## src/rtl/axis_master_pkg.sv

```systemverilog
// Shared types and default sizing for the multi-channel AXIS master mux.
// Latency: n/a (types, constants and a width helper only).
// Backpressure: n/a.
package axis_master_pkg;

    localparam int DEF_N_CH        = 4;
    localparam int DW              = 32;
    localparam int KW              = DW / 8;
    localparam int UW              = 2;
    localparam int DEF_DEPTH       = 8;
    localparam int DEF_RDY_TIMEOUT = 5;
    localparam int PTR_W           = $clog2(DEF_DEPTH) + 1;
    localparam int NORDY_W         = 8;

    // Channel-id width; a single channel still gets a 1-bit tid.
    function automatic int tid_w(input int n);
        return (n > 1) ? $clog2(n) : 1;
    endfunction

    localparam int TID_W = tid_w(DEF_N_CH);

`ifdef AXIS_MST_PKT_LOCK_EN
    typedef enum logic [1:0] {IDLE, SEND, LOCK} mux_state_e;
`else
    typedef enum logic [1:0] {IDLE, SEND} mux_state_e;
`endif

    typedef struct packed {
        logic [DW-1:0] data;
        logic [KW-1:0] strb;
        logic [KW-1:0] keep;
        logic [UW-1:0] user;
        logic          last;
    } beat_t;

endpackage

```

## src/rtl/axis_master_mux_if.sv

```systemverilog
// Bundle of backend-side and AXIS-side signals of the mux.
// Latency: n/a (wiring only).
// Backpressure: bk_ready per channel, axis_tready on the stream side.
interface axis_master_mux_if
    import axis_master_pkg::*;
#(
    parameter int N_CH = DEF_N_CH
);
    localparam int TW = tid_w(N_CH);

    logic [N_CH-1:0]    bk_valid;
    logic [N_CH-1:0]    bk_ready;
    logic [N_CH*DW-1:0] bk_data;
    logic [N_CH*KW-1:0] bk_tstrb;
    logic [N_CH*KW-1:0] bk_tkeep;
    logic [N_CH*UW-1:0] bk_user;
    logic [N_CH-1:0]    bk_last;
    logic [N_CH-1:0]    bk_clear;
    logic               bk_nordy;
    logic               axis_tvalid;
    logic [DW-1:0]      axis_tdata;
    logic [KW-1:0]      axis_tstrb;
    logic [KW-1:0]      axis_tkeep;
    logic [UW-1:0]      axis_tuser;
    logic [TW-1:0]      axis_tid;
    logic               axis_tlast;
    logic               axis_tready;

    // The mux itself: drives the AXIS stream and the backend ready lines.
    modport master (
        input  bk_valid, bk_data, bk_tstrb, bk_tkeep, bk_user, bk_last, bk_clear, axis_tready,
        output bk_ready, bk_nordy, axis_tvalid, axis_tdata, axis_tstrb, axis_tkeep,
               axis_tuser, axis_tid, axis_tlast
    );

    // The surroundings: backends plus the AXIS sink.
    modport slave (
        output bk_valid, bk_data, bk_tstrb, bk_tkeep, bk_user, bk_last, bk_clear, axis_tready,
        input  bk_ready, bk_nordy, axis_tvalid, axis_tdata, axis_tstrb, axis_tkeep,
               axis_tuser, axis_tid, axis_tlast
    );

endinterface

```

## src/rtl/axis_mst_chan_fifo.sv

```systemverilog
// Per-channel synchronous FIFO of beats; all DEPTH entries usable, synchronous clear.
// Latency: no fall-through; a beat written at edge N is readable after edge N.
// Backpressure: wr_rdy_o = !full & !clear from registered pointers, low while in/just out of reset.
module axis_mst_chan_fifo
    import axis_master_pkg::*;
#(
    parameter int DEPTH = DEF_DEPTH
) (
    input  logic  clk_i,
    input  logic  rst_n_i,
    input  logic  wr_vld_i,
    output logic  wr_rdy_o,
    input  beat_t wr_dat_i,
    input  logic  rd_en_i,
    output beat_t rd_dat_o,
    input  logic  clear_i,
    output logic  empty_o,
    output logic  full_o
);
    localparam int AW = $clog2(DEPTH);
    localparam int PW = AW + 1;
    localparam logic [PW-1:0] PONE = PW'(1);

    logic [PW-1:0] wr_ptr_q, wr_ptr_d;
    logic [PW-1:0] rd_ptr_q, rd_ptr_d;
    logic          en_q;
    beat_t         mem_q [DEPTH];
    logic          wr_fire, rd_fire;

    assign full_o   = (wr_ptr_q[AW] != rd_ptr_q[AW]) && (wr_ptr_q[AW-1:0] == rd_ptr_q[AW-1:0]);
    assign empty_o  = (wr_ptr_q == rd_ptr_q);
    // en_q keeps ready low during reset and for the first edge after release.
    assign wr_rdy_o = en_q && !full_o && !clear_i;
    assign wr_fire  = wr_vld_i && wr_rdy_o;
    assign rd_fire  = rd_en_i && !empty_o;
    assign rd_dat_o = mem_q[rd_ptr_q[AW-1:0]];

    // Pointer next state; clear wins over a read and blocks the write via wr_rdy_o.
    always_comb begin
        wr_ptr_d = wr_ptr_q;
        rd_ptr_d = rd_ptr_q;
        if (clear_i) begin
            wr_ptr_d = '0;
            rd_ptr_d = '0;
        end else begin
            if (wr_fire) wr_ptr_d = wr_ptr_q + PONE;
            if (rd_fire) rd_ptr_d = rd_ptr_q + PONE;
        end
    end

    // Pointer and enable registers.
    always_ff @(posedge clk_i or negedge rst_n_i) begin
        if (!rst_n_i) begin
            wr_ptr_q <= '0;
            rd_ptr_q <= '0;
            en_q     <= 1'b0;
        end else begin
            wr_ptr_q <= wr_ptr_d;
            rd_ptr_q <= rd_ptr_d;
            en_q     <= 1'b1;
        end
    end

    // Storage array; contents need no reset since the pointers gate visibility.
    always_ff @(posedge clk_i) begin
        if (wr_fire) mem_q[wr_ptr_q[AW-1:0]] <= wr_dat_i;
    end

endmodule

```

## src/rtl/axis_master_mux.sv

```systemverilog
// N_CH backend FIFOs drained round-robin into one registered AXIS output tagged with axis_tid.
// Latency: FIFO write at edge N reaches the output register at edge N+1 at the earliest; 1 beat/cycle.
// Backpressure: output held while tvalid & !tready; bk_nordy after RDY_TIMEOUT stalls; AXIS_MST_PKT_LOCK_EN keeps packets contiguous.
module axis_master_mux
    import axis_master_pkg::*;
#(
    parameter int N_CH        = DEF_N_CH,
    parameter int DEPTH       = DEF_DEPTH,
    parameter int RDY_TIMEOUT = DEF_RDY_TIMEOUT
) (
    input logic               axi_aclk,
    input logic               axi_aresetn,
    axis_master_mux_if.master bus
);
    localparam int TW = tid_w(N_CH);

    beat_t           fifo_dat [N_CH];
    logic [N_CH-1:0] empty, full, rd_en, elig, wr_rdy;
    logic            gnt_vld, load;
    logic [TW-1:0]   gnt;
    logic [TW-1:0]   rr_q, rr_d;
    beat_t           beat_q, beat_d;
    logic [TW-1:0]   tid_q, tid_d;
    logic            tvalid_q, tvalid_d;
    logic [NORDY_W-1:0] cnt_q, cnt_d;
    mux_state_e      state_q, state_d, load_state;
`ifdef AXIS_MST_PKT_LOCK_EN
    logic [TW-1:0]   lock_ch_q;
`endif

    for (genvar c = 0; c < N_CH; c++) begin : g_ch
        beat_t wr_beat;
        assign wr_beat = '{data: bus.bk_data[c*DW +: DW],
                           strb: bus.bk_tstrb[c*KW +: KW],
                           keep: bus.bk_tkeep[c*KW +: KW],
                           user: bus.bk_user[c*UW +: UW],
                           last: bus.bk_last[c]};
        assign rd_en[c] = load && (gnt == TW'(c));

        axis_mst_chan_fifo #(.DEPTH(DEPTH)) u_fifo (
            .clk_i    (axi_aclk),
            .rst_n_i  (axi_aresetn),
            .wr_vld_i (bus.bk_valid[c]),
            .wr_rdy_o (wr_rdy[c]),
            .wr_dat_i (wr_beat),
            .rd_en_i  (rd_en[c]),
            .rd_dat_o (fifo_dat[c]),
            .clear_i  (bus.bk_clear[c]),
            .empty_o  (empty[c]),
            .full_o   (full[c])
        );

        a_full_blocks_wr: assert property (@(posedge axi_aclk) disable iff (!axi_aresetn)
            full[c] |-> !wr_rdy[c]);
    end

    assign bus.bk_ready = wr_rdy;

    // Eligibility: non-empty, not being flushed, and (when locked) the locked channel only.
    always_comb begin
        elig = '0;
        for (int c = 0; c < N_CH; c++) begin
            elig[c] = !empty[c] && !bus.bk_clear[c];
`ifdef AXIS_MST_PKT_LOCK_EN
            if (state_q == LOCK && lock_ch_q != TW'(c)) elig[c] = 1'b0;
`endif
        end
    end

    // Round-robin search; rr_q holds the channel after the last grant (0 after reset).
    always_comb begin
        int idx;
        gnt_vld = 1'b0;
        gnt     = '0;
        idx     = 0;
        for (int k = 0; k < N_CH; k++) begin
            idx = int'(rr_q) + k;
            if (idx >= N_CH) idx = idx - N_CH;
            if (!gnt_vld && elig[idx]) begin
                gnt_vld = 1'b1;
                gnt     = TW'(idx);
            end
        end
    end

    assign load = (!tvalid_q || bus.axis_tready) && gnt_vld;

    // Output register, rr pointer and stall counter next state.
    always_comb begin
        beat_d   = beat_q;
        tid_d    = tid_q;
        tvalid_d = tvalid_q;
        rr_d     = rr_q;
        if (load) begin
            beat_d   = fifo_dat[gnt];
            tid_d    = gnt;
            tvalid_d = 1'b1;
            rr_d     = (gnt == TW'(N_CH - 1)) ? '0 : gnt + TW'(1);
        end else if (bus.axis_tready) begin
            tvalid_d = 1'b0;
        end
        if (tvalid_q && !bus.axis_tready)
            cnt_d = (cnt_q == {NORDY_W{1'b1}}) ? cnt_q : cnt_q + NORDY_W'(1);
        else
            cnt_d = '0;
    end

    // FSM next state: SEND while a beat is held, LOCK while a packet is open.
    always_comb begin
`ifdef AXIS_MST_PKT_LOCK_EN
        load_state = fifo_dat[gnt].last ? SEND : LOCK;
`else
        load_state = SEND;
`endif
        state_d = state_q;
        case (state_q)
            IDLE: if (load) state_d = load_state;
            SEND: begin
                if (load)                  state_d = load_state;
                else if (bus.axis_tready)  state_d = IDLE;
            end
`ifdef AXIS_MST_PKT_LOCK_EN
            LOCK: begin
                if (bus.bk_clear[lock_ch_q])          state_d = tvalid_d ? SEND : IDLE;
                else if (load && fifo_dat[gnt].last)  state_d = SEND;
            end
`endif
            default: state_d = IDLE;
        endcase
    end

    // State, output register, rr pointer and stall counter.
    always_ff @(posedge axi_aclk or negedge axi_aresetn) begin
        if (!axi_aresetn) begin
            state_q  <= IDLE;
            beat_q   <= '0;
            tid_q    <= '0;
            tvalid_q <= 1'b0;
            rr_q     <= '0;
            cnt_q    <= '0;
        end else begin
            state_q  <= state_d;
            beat_q   <= beat_d;
            tid_q    <= tid_d;
            tvalid_q <= tvalid_d;
            rr_q     <= rr_d;
            cnt_q    <= cnt_d;
        end
    end

`ifdef AXIS_MST_PKT_LOCK_EN
    // Remember which channel opened the current packet.
    always_ff @(posedge axi_aclk or negedge axi_aresetn) begin
        if (!axi_aresetn)  lock_ch_q <= '0;
        else if (load)     lock_ch_q <= gnt;
    end
`endif

    assign bus.axis_tvalid = tvalid_q;
    assign bus.axis_tdata  = beat_q.data;
    assign bus.axis_tstrb  = beat_q.strb;
    assign bus.axis_tkeep  = beat_q.keep;
    assign bus.axis_tuser  = beat_q.user;
    assign bus.axis_tlast  = beat_q.last;
    assign bus.axis_tid    = tid_q;
    assign bus.bk_nordy    = (cnt_q >= NORDY_W'(RDY_TIMEOUT));

endmodule

```

## src/flat_wrapper.sv

```systemverilog
// flat-port wrapper written by rule: the top's interface ports become plain ports
module axis_master_mux_flat import axis_master_pkg::*;
#(
    parameter int N_CH        = DEF_N_CH,
    parameter int DEPTH       = DEF_DEPTH,
    parameter int RDY_TIMEOUT = DEF_RDY_TIMEOUT
)
  (axi_aclk, axi_aresetn, bus_bk_valid, bus_bk_data, bus_bk_tstrb, bus_bk_tkeep, bus_bk_user, bus_bk_last, bus_bk_clear, bus_axis_tready, bus_bk_ready, bus_bk_nordy, bus_axis_tvalid, bus_axis_tdata, bus_axis_tstrb, bus_axis_tkeep, bus_axis_tuser, bus_axis_tid, bus_axis_tlast);
  axis_master_mux_if #(.N_CH(N_CH)) bus_i ();
  input logic axi_aclk;
  input logic axi_aresetn;
  input wire logic [$bits(bus_i.bk_valid)-1:0] bus_bk_valid;
  input wire logic [$bits(bus_i.bk_data)-1:0] bus_bk_data;
  input wire logic [$bits(bus_i.bk_tstrb)-1:0] bus_bk_tstrb;
  input wire logic [$bits(bus_i.bk_tkeep)-1:0] bus_bk_tkeep;
  input wire logic [$bits(bus_i.bk_user)-1:0] bus_bk_user;
  input wire logic [$bits(bus_i.bk_last)-1:0] bus_bk_last;
  input wire logic [$bits(bus_i.bk_clear)-1:0] bus_bk_clear;
  input wire logic [$bits(bus_i.axis_tready)-1:0] bus_axis_tready;
  output wire logic [$bits(bus_i.bk_ready)-1:0] bus_bk_ready;
  output wire logic [$bits(bus_i.bk_nordy)-1:0] bus_bk_nordy;
  output wire logic [$bits(bus_i.axis_tvalid)-1:0] bus_axis_tvalid;
  output wire logic [$bits(bus_i.axis_tdata)-1:0] bus_axis_tdata;
  output wire logic [$bits(bus_i.axis_tstrb)-1:0] bus_axis_tstrb;
  output wire logic [$bits(bus_i.axis_tkeep)-1:0] bus_axis_tkeep;
  output wire logic [$bits(bus_i.axis_tuser)-1:0] bus_axis_tuser;
  output wire logic [$bits(bus_i.axis_tid)-1:0] bus_axis_tid;
  output wire logic [$bits(bus_i.axis_tlast)-1:0] bus_axis_tlast;
  assign bus_i.bk_valid = bus_bk_valid;
  assign bus_i.bk_data = bus_bk_data;
  assign bus_i.bk_tstrb = bus_bk_tstrb;
  assign bus_i.bk_tkeep = bus_bk_tkeep;
  assign bus_i.bk_user = bus_bk_user;
  assign bus_i.bk_last = bus_bk_last;
  assign bus_i.bk_clear = bus_bk_clear;
  assign bus_i.axis_tready = bus_axis_tready;
  assign bus_bk_ready = bus_i.bk_ready;
  assign bus_bk_nordy = bus_i.bk_nordy;
  assign bus_axis_tvalid = bus_i.axis_tvalid;
  assign bus_axis_tdata = bus_i.axis_tdata;
  assign bus_axis_tstrb = bus_i.axis_tstrb;
  assign bus_axis_tkeep = bus_i.axis_tkeep;
  assign bus_axis_tuser = bus_i.axis_tuser;
  assign bus_axis_tid = bus_i.axis_tid;
  assign bus_axis_tlast = bus_i.axis_tlast;
  axis_master_mux #(.N_CH(N_CH), .DEPTH(DEPTH), .RDY_TIMEOUT(RDY_TIMEOUT)) u_core (.axi_aclk(axi_aclk), .axi_aresetn(axi_aresetn), .bus(bus_i));
endmodule
```

## config.mk

```make
export PLATFORM = asap7
export DESIGN_NAME = axis_master_mux_flat
export DESIGN_NICKNAME = d
export VERILOG_FILES = /design/src/rtl/axis_master_pkg.sv /design/src/rtl/axis_master_mux_if.sv /design/src/rtl/axis_mst_chan_fifo.sv /design/src/rtl/axis_master_mux.sv /design/src/flat_wrapper.sv
export SDC_FILE = /design/constraint.sdc
export NUM_CORES = 1
export LEC_CHECK = 0
export BUFFER_PORTS_ARGS = -buffer_cell BUFx2_ASAP7_75t_R
export CORE_MARGIN = 1.5
export CORE_UTILIZATION = 55
export CORNER = WC
export CTS_CLUSTER_DIAMETER = 15
export CTS_CLUSTER_SIZE = 24
export DETAILED_ROUTE_END_ITERATION = 6
export PLACE_DENSITY = 0.84
export SLEW_MARGIN = 20
export SYNTH_ARGS = -nofsm -noshare
export SYNTH_HDL_FRONTEND = slang
export SYNTH_SLANG_ARGS = --single-unit
```

## constraint.sdc

```tcl
# times in ps, capacitances in fF
create_clock -name axi_aclk -period 660 [get_ports axi_aclk]
set_input_delay 0 -clock axi_aclk [delete_from_list [all_inputs] [get_ports axi_aclk]]
set_output_delay 0 -clock axi_aclk [all_outputs]
set_load 1 [all_outputs]
```

Word level (Yosys, flattened, before mapping). Memories as Yosys holds them, arrays and structs flattened. Cells that the tools add are included.

Bitwise logic cells: 1. Equal/unequal tests: 17. Magnitude comparators: 10. Shifts and indexed selects: 0. Reductions and logical operators: 61. Multipliers: 0. Div/mod/pow operators: 0. Muxes and demuxes: 56. Add/subtract/negate cells: 17.

Operator list (number): $lt A32 B4 Y1 const B (4); $mux W32 (4); $ge A32 B4 Y1 const B (3); $sub A32 B4 Y32 const B (3); $bmux W43 S2 (1); $mux W43 (2); $mux W4 (16); $logic_and A1 B1 Y1 (33); $add A4 B1 Y4 const B (8); $mux W1 (22); $reduce_bool A2 Y1 (9); $logic_not A1 Y1 (17); $eq A4 B4 Y1 (4); $mux W8 (2); $eq A3 B3 Y1 (4); $mux W2 (5); $add A8 B1 Y8 const B (1); $bmux W1 S2 (4); $eq A8 B8 Y1 const B (1); $ge A8 B3 Y1 const B (1); $add A2 B2 Y3 const B (2); $eq A2 B2 Y1 const B (2); $ne A1 B1 Y1 (4); $sub A2 B3 Y4 const B (1); other kinds (9) (9).

Memories: 4. Input port bits: 183. RAM bits: 1376. Latch bits: 0. Flip-flop bits (word level): 89. Memory bits (read-only): 0. Output and inout port bits: 51.

Memories: u_core.g_ch[0].u_fifo.mem_q (depth 8, bits a word 43, read ports 1, clocked after memory_dff 0, wr ports 1, RTL line axis_mst_chan_fifo.sv:27) `beat_t mem_q [DEPTH];`; u_core.g_ch[1].u_fifo.mem_q (depth 8, bits a word 43, read ports 1, clocked after memory_dff 0, wr ports 1, RTL line axis_mst_chan_fifo.sv:27); u_core.g_ch[2].u_fifo.mem_q (depth 8, bits a word 43, read ports 1, clocked after memory_dff 0, wr ports 1, RTL line axis_mst_chan_fifo.sv:27); u_core.g_ch[3].u_fifo.mem_q (depth 8, bits a word 43, read ports 1, clocked after memory_dff 0, wr ports 1, RTL line axis_mst_chan_fifo.sv:27).

Logic depth before layout (Yosys ltp). Gate-level depths: netlist (run 1).

Word-level depth: 21. Depth in mapped cells: 12. Mapped depth without buffers: 7.

Hierarchy. A second synthesis (run 1) with hierarchy kept.

Cell total of the unflattened synthesis: 8704. Area total of the unflattened synthesis: 1049.352 um^2.

By module, submodules not included: axis_mst_chan_fifo (area each 247.962 um^2, cells an instance 2062, times used 4); axis_master_mux (area each 57.504 um^2, cells an instance 456, times used 1).

Least setup slack after synthesis (run 1). No wires, ideal clock.

Kind: reg-to-reg. Start: register u_core.g_ch[0].u_fifo.wr_ptr_q[1]. End: register u_core.beat_q (netlist bit u_core.bus.axis_tdata[28]). Setup time: 33.0 ps. Path buffers: 4. Cell stages (with the launch flop): 12. Data arrival time: 592.5 ps. Slack: 34.6 ps. Cell sequence: DFFASRHQNx1 -> XOR2x2 -> OR4x1 -> OA211x2 -> OR4x1 -> BUFx6f -> AND2x4 -> BUFx12f -> BUFx12f -> OAI21x1 -> OA211x2 -> BUFx3.

Cells in the longest elaborated chain, start to end: 20. Elaborated cells between the ends (all ways): 34. Classes of those cells: 1 x eq/ne; 23 x mux; 1 x bitwise; 9 x reduce/logical.

Ends and longest elaborated chain: from (decl) (RTL line axis_mst_chan_fifo.sv:24) `logic [PW-1:0] wr_ptr_q, wr_ptr_d;`; from (signal assigned) (RTL line axis_mst_chan_fifo.sv:58) `wr_ptr_q <= wr_ptr_d;`; $eq A4 B4 Y1 (*) (RTL line axis_mst_chan_fifo.sv:31) `assign empty_o = (wr_ptr_q == rd_ptr_q);`; $logic_not A1 Y1 (*) (RTL line axis_master_mux.sv:63) `elig[c] = !empty[c] && !bus.bk_clear[c];`; $logic_and A1 B1 Y1 (*) (RTL line axis_master_mux.sv:63); $bmux W1 S2 (RTL line axis_master_mux.sv:79) `if (!gnt_vld && elig[idx]) begin`; $mux W1 (not written as such) (2 in a row) (RTL line axis_master_mux.sv:79); $mux W1 (RTL line axis_master_mux.sv:79); $logic_not A1 Y1 (RTL line axis_master_mux.sv:79); $logic_and A1 B1 Y1 (RTL line axis_master_mux.sv:79); (+2 left out); $logic_and A1 B1 Y1 (RTL line axis_master_mux.sv:79); $mux W1 (RTL line axis_master_mux.sv:79); $logic_not A1 Y1 (RTL line axis_master_mux.sv:79); $logic_and A1 B1 Y1 (RTL line axis_master_mux.sv:79); $mux W2 (RTL line axis_master_mux.sv:79); $not A2 Y3 (not written as such) (RTL line axis_master_mux.sv:95) `beat_d = fifo_dat[gnt];`; $bmux W43 S2 (RTL line axis_master_mux.sv:95); $mux W43 (not written as such) (2 in a row) (RTL line axis_master_mux.sv:95); to (signal assigned) (RTL line axis_master_mux.sv:143) `beat_q <= beat_d;`; to (decl) (RTL line axis_master_mux.sv:22) `beat_t beat_q, beat_d;`.

Every way passes the cells marked *; elsewhere a longest branch is shown, timed or not. The select of a mux whose other input is x is not followed. A chain may end at the register's enable or synchronous reset.

Final worst setup path (run 1).
Start: register u_core.g_ch[2].u_fifo.rd_ptr_q[0]. End: register u_core.beat_q (netlist bit u_core.bus.axis_tdata[20]).

Cells in the longest elaborated chain, start to end: 20. Elaborated cells between the ends (all ways): 35. Classes of those cells: 1 x eq/ne; 23 x mux; 1 x bitwise; 9 x reduce/logical; 1 x memory.

Ends and longest elaborated chain: from (decl) (RTL line axis_mst_chan_fifo.sv:25) `logic [PW-1:0] rd_ptr_q, rd_ptr_d;`; from (signal assigned) (RTL line axis_mst_chan_fifo.sv:59) `rd_ptr_q <= rd_ptr_d;`; $eq A4 B4 Y1 (RTL line axis_mst_chan_fifo.sv:31); $logic_not A1 Y1 (RTL line axis_master_mux.sv:63); $logic_and A1 B1 Y1 (RTL line axis_master_mux.sv:63); $bmux W1 S2 (RTL line axis_master_mux.sv:79); $mux W1 (not written as such) (2 in a row) (RTL line axis_master_mux.sv:79); $mux W1 (RTL line axis_master_mux.sv:79); $logic_not A1 Y1 (RTL line axis_master_mux.sv:79); $logic_and A1 B1 Y1 (RTL line axis_master_mux.sv:79); (+2 left out); $logic_and A1 B1 Y1 (RTL line axis_master_mux.sv:79); $mux W1 (RTL line axis_master_mux.sv:79); $logic_not A1 Y1 (RTL line axis_master_mux.sv:79); $logic_and A1 B1 Y1 (RTL line axis_master_mux.sv:79); $mux W2 (RTL line axis_master_mux.sv:79); $not A2 Y3 (not written as such) (RTL line axis_master_mux.sv:95); $bmux W43 S2 (RTL line axis_master_mux.sv:95); $mux W43 (not written as such) (2 in a row) (RTL line axis_master_mux.sv:95).

Several ways; a longest one is shown, not always the timed one. The select of a mux whose other input is x is not followed.

==> qor.yml, run 1 <==
timing:
  setup_viol: 0
  period_needed_ps: 655
  final-hold-violation-count: 0
  worst_slew_pin_slew_ps: 282
  clock.fmax_mhz: 1530
  skew_ps: 15.4
  tns_ps: 0
  grt_setup_unrepaired: "false"
  maxSlewViolCount: 0
  timing.final.crit_share_pct: 99.3
  maxSlewHeadroom_pct: 12.0
floorplan:
  row_count: 157
  start_util_pct: 55.4
  die-area_sq_um: 2080
  die_x_microns: 45.6
  core-area_sq_um: 1800
  io-pin-count: 234
  die_h_microns: 45.6
cells_and_area:
  area_growth_pct: 10.5
  num_antenna_cells: 0
  fillers: 8406
  fin_nets: 8903
  post-route-util_pct: 61.2
  drive_above_1_share_pct: 32.8
placed_design:
  routabilityCongestion: 0.626
  hpwl_microns: 15300
  numPortBuffers: 233
routing:
  wl_per_cell_microns: 2.58
  drtPass1Iterations: 6
  drt_iter0_drc: 1949
  dr_total_vias: 72432
  dr_wl_m3_microns: 11800
  drc: 0
  via_per_inst: 7.93
  m2Wirelength_microns: 7720
  wl_m4_microns: 3390
  ant_nets: 0
  finalWirelength_microns: 23600
yosys:
  yosysWarnings: 1
  synth_xor_area_share_pct: 0.515
  synthSimpleGateAreaFrac_pct: 22.9
  synth-seq-cells: 1465
  synth_comb_area_leader: "compound AO/OA/AOI/OAI gates"
  yosys.area.top_type: "DFFHQNx1"
  synth_cell_type_count: 39
  netlist_top_cells_count: "1,442 x AO21x1, 1,376 x DFFHQNx1, 1,042 x NOR2x1"
  avgSynthCellArea_sq_um: 0.127
  synth_area_sq_um: 999
  synth_compound_area_share_pct: 25.6
  synthCells: 7880
  ys_seq_area_share_pct: 43.6
  synthAdderAreaFrac_pct: 0
  synthTopCellsByArea: "DFFHQNx1 40%, AO21x1 13%, NOR2x1 9.1%"
  synth_most_common_cell: "AO21x1"
  ys.flop_type: "DFFHQNx1"
  ys_async_sr_fraction_pct: 6.08
  synth_top_cell_area_share_pct: 40.2
min_path:
  hold_end: "u_core.g_ch[3].u_fifo.mem_q[4][31]"
  holdPathStages: 6
  hold_path.class: "in -> reg"
  hp-start: "bus_bk_data[116]"
power_and_ir_drop:
  powerDensity_nw_per_um2: 4950
  vdd_drop_max_uv: 3510
  p_leak_uw: 14.4
  p_total_uw: 5470
critical_path:
  worstRegToRegCells: 9
  timing.rr.end: "u_core.bus.axis_tdata[20]"
  r2r-start: "u_core.g_ch[2].u_fifo.rd_ptr_q[0]"
  startpoint_type: "flop"
  reg2reg_setup_slack_ps: 5
  crit_arrival_ps: 751
  cp.required_ps: 755
  endpoint_kind: "flop"
  cp_max_fo: 35
  critical_path_class: "reg -> reg"
flow_run:
  maxCapViolations: 0
status:
  status: "completed"
global_routing:
  grt_pass1_wl_microns: 35500
  grt_start_max_net_pins: 101
  grt.overflow.total: 0
  grt_usage_pct: 13.0
  grt_pass1_vias: 64612
clock_network:
  cts_buffers: 71
  cts_tree: "done"
  htree_levels: 3
  clk_pin_slew_ps: 27
  clockBufferDepth: 3
  clock_sinks: 1465
  clk_latency_ps: 135
  root_buffer: "BUFx16f"
==> per-stage QoR <==
stage	hold slack [ps]	instance area [sq um]	instances	setup slack, ps
final	17.4	1100	9132	4.87
after global routing	12.7	1100	9132	0.889
after CTS	0.845	1100	9127	11.1
after detailed placement	31.1	1000	8138	24.2
after global placement	32.1	1000	8138	28.1
after floorplan	-28.2	1000	7969	34.6
==> layout make-up <==
cell class              count  area, sq um  share of cell area, %
clock inverters             4         1.04                 0.0938
clock buffers              88         33.1                   3.00
inverters                 509         22.5                   2.04
multi-input cells        5224          490                   44.4
repair buffers           1359          107                   9.71
well taps                 393         11.5                   1.04
tie cells                  90         3.94                  0.357
flip-flops and latches   1465          435                   39.4
==> state kept, by name, summed over array words and instances (netlist names), 2 cells and up <==
signal	count
u_core.g_ch.u_fifo.mem_q	1376
u_core.bus.axis_tdata	32
u_core.g_ch.u_fifo.rd_ptr_q	16
u_core.g_ch.u_fifo.wr_ptr_q	16
u_core.cnt_q	8
u_core.bus.axis_tkeep	4
u_core.bus.axis_tstrb	4
u_core.bus.axis_tid	2
u_core.bus.axis_tuser	2
u_core.rr_q	2
==> worst max path at each step <==
stage          slack, ps                                end                         startpoint
6_report               5          u_core.bus.axis_tdata[20]  u_core.g_ch[2].u_fifo.rd_ptr_q[0]
5_1_grt              0.9           u_core.bus.axis_tdata[9]  u_core.g_ch[0].u_fifo.rd_ptr_q[1]
4_1_cts               11  u_core.g_ch[2].u_fifo.rd_ptr_q[1]  u_core.g_ch[0].u_fifo.wr_ptr_q[1]
3_5_place_dp          24          u_core.bus.axis_tdata[16]  u_core.g_ch[1].u_fifo.rd_ptr_q[0]
3_3_place_gp          28           u_core.bus.axis_tstrb[2]  u_core.g_ch[1].u_fifo.rd_ptr_q[0]
2_1_floorplan         35          u_core.bus.axis_tdata[28]  u_core.g_ch[0].u_fifo.wr_ptr_q[1]
==> worst max-delay path: stages (launching register included) <==
cell	delay, ps
DFFASRHQNx1	100
BUFx3	60
BUFx2	97
AND2x2	63
AO21x1	35
OR2x2	34
OA211x2	53
OR4x1	72
OAI21x1	35
OA211x2	57
==> what timing repair did <==
action / 4_1_cts / 5_1_grt
endpoints found under the hold margin: 1506 / 0
hold buffers: 897 / 0
setup buffers: 0 / 0
setup endpoints to repair: 0 / 13
resized for setup: 0 / 6
==> where the power goes <==
part	switching, uW	leakage [uW]	internal (uW)	total [uW]
Sequential	180	4.73	2390	2570
Clock	680	0.752	895	1580
Combinational	581	8.88	732	1320
Total	1440	14.4	4010	5470
==> layer usage <==
layer / part of all wire (%) / vias to the layer above / GRT usage [%]
M1: - / 27627 / -
M2: 33 / 39056 / 29.6
M3: 50 / 5253 / 27.4
M4: 14 / 463 / 4.17
M5: 2.5 / 31 / 2.22
M6: 0.11 / 2 / 0.0117
M7: 0.042 / - / 0.0501
==> layout by cell type, fill, tap and decap left out, types with 2 or more instances in the layout <==
cell type    instances
BUFx6f              62
AO221x1              3
DFFASRHQNx1         89
NOR3x1               3
NAND2x1            869
AND3x2               4
OR5x1                4
AO21x1            1441
OA211x2            564
AOI211x1             2
AOI221x1             2
BUFx3               43
BUFx16f             12
AOI21x1              8
OAI22x1              2
NAND3x1             10
INVx3                4
OAI21x1            133
XNOR2x2             10
AND3x1              43
BUFx2             1218
INVx4                2
TIEHIx1             90
OR3x1              184
OR4x1               55
BUFx10               3
AND2x2             192
DFFHQNx1          1376
OA21x2             440
AND4x1               9
NOR2x1            1042
AOI22x1              2
INVx1              498
OR2x2              173
BUFx24              67
XOR2x2              21
BUFx5               41
INVx2                5
==> kinds of logic (layout without fill, tap and decap cells) <==
group                  after synthesis  in the layout
other                                1             90
flip-flops                        1465           1465
AO/OA/AOI/OAI                     2601           2601
AND/OR/NAND/NOR                   2591           2591
XOR/XNOR                            32             32
buffers and inverters             1190           1960
Note: power is estimated with default switching activity, not from simulation.
==> run 2, diff against run 1 <==
--- a/config.mk
+++ b/config.mk
@@ -10,9 +10,10 @@
 export CORE_UTILIZATION = 55
 export CORNER = WC
 export CTS_CLUSTER_DIAMETER = 15
-export CTS_CLUSTER_SIZE = 24
+export CTS_CLUSTER_SIZE = 20
 export DETAILED_ROUTE_END_ITERATION = 6
-export PLACE_DENSITY = 0.84
+export PLACE_DENSITY_LB_ADDON = 0.1
+export SKIP_LAST_GASP = 1
 export SLEW_MARGIN = 20
 export SYNTH_ARGS = -nofsm -noshare
 export SYNTH_HDL_FRONTEND = slang
==> qor.yml, run 2 (synthesis results as in run 1) <==
cells_and_area:
  final_common_cell: "AO21x1"
  register_area_sq_um: 435
  design_area_sq_um: 1110
  area_growth_pct: 11.2
  layout_common_cells: "1,441 x AO21x1, 1,376 x DFFHQNx1, 1,230 x BUFx2, 1,042 x NOR2x1, 869 x NAND2x1"
  fillers: 9550
  largest_reg_flops: 1376
  num_antenna_cells: 0
  stdcell_count: 9174
  multi_input_area_sq_um: 490
  fin_nets: 8944
  drive_above_1_share_pct: 33.1
timing:
  clock.fmax_mhz: 1530
  maxSlewHeadroom_pct: 23.7
  final-hold-violation-count: 0
  timing.final.crit_share_pct: 99.1
  setup_viol: 0
  worst_slew_pin_slew_ps: 244
  timing.hold.ws_ps: 15.7
  tns_ps: 0
  skew_ps: 16.6
  grt_setup_unrepaired: "false"
  maxSlewViolCount: 0
  period_needed_ps: 654
routing:
  dr_wl_m3_microns: 12000
  highest_layer: "M6"
  m2Wirelength_microns: 9020
  drtPass1Iterations: 4
  wl_m4_microns: 2530
  drc: 0
  wl_per_cell_microns: 2.62
  ant_nets: 0
  drt_iter0_drc: 1499
  finalWirelength_microns: 24100
  via_per_inst: 7.74
  dr_total_vias: 70996
clock_network:
  clockBufferDepth: 3
  root_buffer: "BUFx16f"
  clock_sinks: 1465
  clk_pin_slew_ps: 23
  htree_levels: 3
  cts_buffers: 83
  cts_tree: "done"
  clk_latency_ps: 141
placed_design:
  routabilityCongestion: 0.616
  dpl_cell_area_sq_um: 1010
  numPortBuffers: 233
  hpwl_microns: 15400
  place_inst: 8174
min_path:
  hold_path.class: "in -> reg"
floorplan:
  die_x_microns: 45.6
  io-pin-count: 234
  row_count: 157
  core-area_sq_um: 1800
  die_h_microns: 45.6
  start_util_pct: 55.4
  die-area_sq_um: 2080
critical_path:
  startpoint_type: "flop"
  cp.required_ps: 759
  critical_path_class: "reg -> reg"
  endpoint_kind: "flop"
  cp_max_fo: 19
  crit_arrival_ps: 753
status:
  status: "completed"
global_routing:
  grt_start_max_net_pins: 90
  grt_pass1_wl_microns: 36100
  grt_usage_pct: 13.4
  grt.overflow.total: 0
  grt_pass1_vias: 62888
power_and_ir_drop:
  p_leak_uw: 14.6
  vdd_drop_max_uv: 3450
  powerDensity_nw_per_um2: 5030
flow_run:
  maxCapViolations: 0
## run 2: metal layers
layer	track usage, %	vias up
M1	-	27712
M2	31.1	39152
M3	28.3	3754
M4	3.90	374
M5	1.85	4
M6	0	0
M7	0	-
## run 2: repair_timing
| action | CTS | global route |
|---|---|---|
| hold endpoints to repair | 1484 | 0 |
| gates resized for setup | 0 | 11 |
| gates cloned | 0 | 1 |
| setup buffers | 1 | 0 |
| pin swaps | 1 | 1 |
| endpoints found under the setup margin | 1 | 32 |
| hold buffers | 893 | 0 |
## run 2: area by class of cell
| type | count | share of cell area [%] |
|---|---|---|
| multi-input combinational | 5225 | 44.1 |
| timing repair buffer | 1387 | 9.90 |
| sequential | 1465 | 39.2 |
| clock inverter | 7 | 0.134 |
| inverter | 509 | 2.03 |
| tap | 393 | 1.03 |
| clock buffer | 98 | 3.31 |
| tie | 90 | 0.354 |
## run 2: through the flow
step / worst slack, ps / util, % / total power (uW)
2_1_floorplan: 34.6 / - / 3620
3_3_place_gp: 18.0 / 55.8 / 3840
3_5_place_dp: 14.9 / 55.8 / 3850
4_1_cts: 10.1 / 61.6 / 5590
5_1_grt: 0.545 / 61.6 / 5720
6_report: 6.10 / 61.6 / 5590
## run 2: power breakdown
| part | internal, uW | switching [uW] | total, uW |
|---|---|---|---|
| Clock | 994 | 708 | 1700 |
| Combinational | 727 | 586 | 1320 |
| Sequential | 2390 | 169 | 2560 |
| Total | 4110 | 1460 | 5590 |
## run 2: worst paths after layout
check,end,start,slack [ps],cells after the start
setup reg to reg,u_core.bus.axis_tdata[12],u_core.g_ch[2].u_fifo.rd_ptr_q[2],6,9
max in group asynchronous,u_core.cnt_q[7],axi_aresetn,543,6
min in group asynchronous,u_core.g_ch[3].u_fifo.rd_ptr_q[1],axi_aresetn,42,6
hold reg to reg,u_core.cnt_q[4],u_core.cnt_q[4],91,1
hold / removal,u_core.g_ch[1].u_fifo.wr_ptr_q[0],bus_bk_clear[1],16,6
setup / recovery,u_core.bus.axis_tdata[12],u_core.g_ch[2].u_fifo.rd_ptr_q[2],6,9
## run 2: critical path, stage by stage, from the launching register on
cell and delay [ps]:
DFFASRHQNx1 103, XOR2x2 58, OR4x1 77, NAND3x1 34, AND4x1 87, BUFx5 74
BUFx3 58, OR3x1 31, AO21x1 38, OA211x2 43
==> run 3, diff against run 2 <==
--- a/config.mk
+++ b/config.mk
@@ -5,13 +5,13 @@
 export SDC_FILE = /design/constraint.sdc
 export NUM_CORES = 1
 export LEC_CHECK = 0
-export BUFFER_PORTS_ARGS = -buffer_cell BUFx2_ASAP7_75t_R
-export CORE_MARGIN = 1.5
+export CORE_MARGIN = 1
 export CORE_UTILIZATION = 55
 export CORNER = WC
 export CTS_CLUSTER_DIAMETER = 15
 export CTS_CLUSTER_SIZE = 20
 export DETAILED_ROUTE_END_ITERATION = 6
+export DONT_BUFFER_PORTS = 1
 export PLACE_DENSITY_LB_ADDON = 0.1
 export SKIP_LAST_GASP = 1
 export SLEW_MARGIN = 20
==> qor.yml, run 3 (synthesis results as in run 1) <==
critical_path:
  cp.required_ps: 757
  endpoint_kind: "flop"
  crit_arrival_ps: 753
  crit_chain: "XOR2x2 -> OR4x1 -> NAND3x1 -> AND4x1 -> BUFx6f -> OR3x1 -> OR5x1 -> AO21x1 -> BUFx2"
  slowest_stage: "DFFASRHQNx1"
  cp_max_fo: 45
  max_stage_delay_ps: 113
  path_buf_inv: 2
  crit_family: "simple AND/OR/NAND/NOR gates"
  startpoint_type: "flop"
  critical_path_class: "reg -> reg"
cells_and_area:
  fin_nets: 8932
  final_common_cell: "AO21x1"
  num_antenna_cells: 0
  drive_above_1_share_pct: 33.0
  largest_reg_flops: 1376
  area_growth_pct: 11.0
  layout_common_cells: "1,441 x AO21x1, 1,376 x DFFHQNx1, 1,235 x BUFx2, 1,042 x NOR2x1, 869 x NAND2x1"
clock_network:
  clk_latency_ps: 136
  htree_levels: 3
  clock_sinks: 1465
  cts_tree: "done"
  cts_buffers: 83
  clockBufferDepth: 3
  clk_pin_slew_ps: 23
  root_buffer: "BUFx16f"
power_and_ir_drop:
  p_total_uw: 5600
  vdd_drop_max_uv: 3190
  powerDensity_nw_per_um2: 5050
  p_leak_uw: 14.5
routing:
  drtPass1Iterations: 4
  via_per_inst: 7.79
  ant_nets: 0
  wl_m4_microns: 2640
  drc: 0
  m2Wirelength_microns: 9390
  drt_iter0_drc: 1674
  dr_wl_m3_microns: 12000
  finalWirelength_microns: 24600
  dr_total_vias: 71366
  wl_per_cell_microns: 2.69
  highest_layer: "M6"
timing:
  final-hold-violation-count: 0
  clock.fmax_mhz: 1520
  timing.hold.ws_ps: 18.1
  maxSlewHeadroom_pct: 22.1
  worst_slew_pin_slew_ps: 249
  tns_ps: 0
  skew_ps: 15.2
  timing.final.crit_share_pct: 99.4
  period_needed_ps: 656
  setup_viol: 0
  maxSlewViolCount: 0
  setup_ws_ps: 3.99
floorplan:
  io-pin-count: 234
  die-area_sq_um: 1990
  start_util_pct: 55.4
  die_x_microns: 44.6
  row_count: 157
  die_h_microns: 44.6
  core-area_sq_um: 1800
global_routing:
  grt_usage_pct: 14.4
  grt_pass1_vias: 62868
  grt_pass1_wl_microns: 36500
  grt.overflow.total: 0
  grt_start_max_net_pins: 90
placed_design:
  post-place-ws_ps: -2.27
  hpwl_microns: 15700
  numPortBuffers: 0
  routabilityCongestion: 0.649
status:
  status: "completed"
flow_run:
  maxCapViolations: 0
min_path:
  hold_path.class: "in -> reg"
-- run 3: cell types whose count changed in the layout (fill, tap and decap cells not counted), moves of 2 or more --
cell	previous run	this run
AND3x1	45	43
BUFx6f	86	64
AND3x2	2	4
BUFx3	43	48
BUFx8	1	3
BUFx24	75	78
CKINVDCx12	2	0
BUFx2	1230	1235
INVx8	5	1
-- run 3: worst register-to-register path, stage delays in order, from the launching register on --
cell	delay, ps
DFFASRHQNx1	113
XOR2x2	59
OR4x1	81
NAND3x1	41
AND4x1	82
BUFx6f	67
OR3x1	68
OR5x1	51
AO21x1	30
BUFx2	26
-- run 3: through the flow --
step / cells / cell area, sq um / util, %
after floorplan: 7969 / 1000 / -
after global placement: 7898 / 985 / 54.6
after detailed placement: 7898 / 985 / 54.6
after CTS: 9149 / 1110 / 61.4
after global routing: 9160 / 1110 / 61.5
final: 9160 / 1110 / 61.5
-- run 3: cell type report --
class	count	area, sq um
Timing Repair Buffer	1376	108
Clock inverter	3	0.539
Tie cell	90	3.94
Tap cell	393	11.5
Fill cell	9532	695
Clock buffer	100	38.0
Multi-Input combinational cell	5224	489
Inverter	509	22.7
Sequential cell	1465	435
-- run 3: power by group --
group / internal [uW] / total (uW) / leakage (uW) / switching (uW)
clock network: 1020 / 1720 / 0.855 / 699
logic: 712 / 1290 / 8.90 / 568
registers: 2390 / 2590 / 4.73 / 192
-- run 3: what timing repair did --
item	in CTS	in global routing
pin swaps	0	3
setup buffers	0	10
hold endpoints to repair	1529	0
endpoints found under the setup margin	18	45
hold buffers	1148	0
cloned	0	1
-- run 3: path summary, 6_finish.rpt --
check / cells past startpoint / end / slack, ps / start
max in group asynchronous: 6 / u_core.bus.axis_tdata[13] / 552 / axi_aresetn
worst max-delay path: 9 / u_core.g_ch[2].u_fifo.rd_ptr_q[3] / 4 / u_core.g_ch[2].u_fifo.wr_ptr_q[0]
worst min-delay path: 6 / u_core.g_ch[1].u_fifo.mem_q[0][7] / 18 / bus_bk_tstrb[4]
worst max register to register: 9 / u_core.g_ch[2].u_fifo.rd_ptr_q[3] / 4 / u_core.g_ch[2].u_fifo.wr_ptr_q[0]
worst min register to register: 1 / u_core.cnt_q[4] / 95 / u_core.cnt_q[4]
min in group asynchronous: 6 / u_core.bus.axis_tdata[21] / 20 / axi_aresetn
-- run 3: layer usage --
metal | track usage [%] | vias to the layer above
M1 | - | 27684
M2 | 34.1 | 39484
M3 | 29.6 | 3858
M4 | 4.09 | 338
M5 | 2.48 | 2
M6 | 0 | 0
M7 | 0 | -
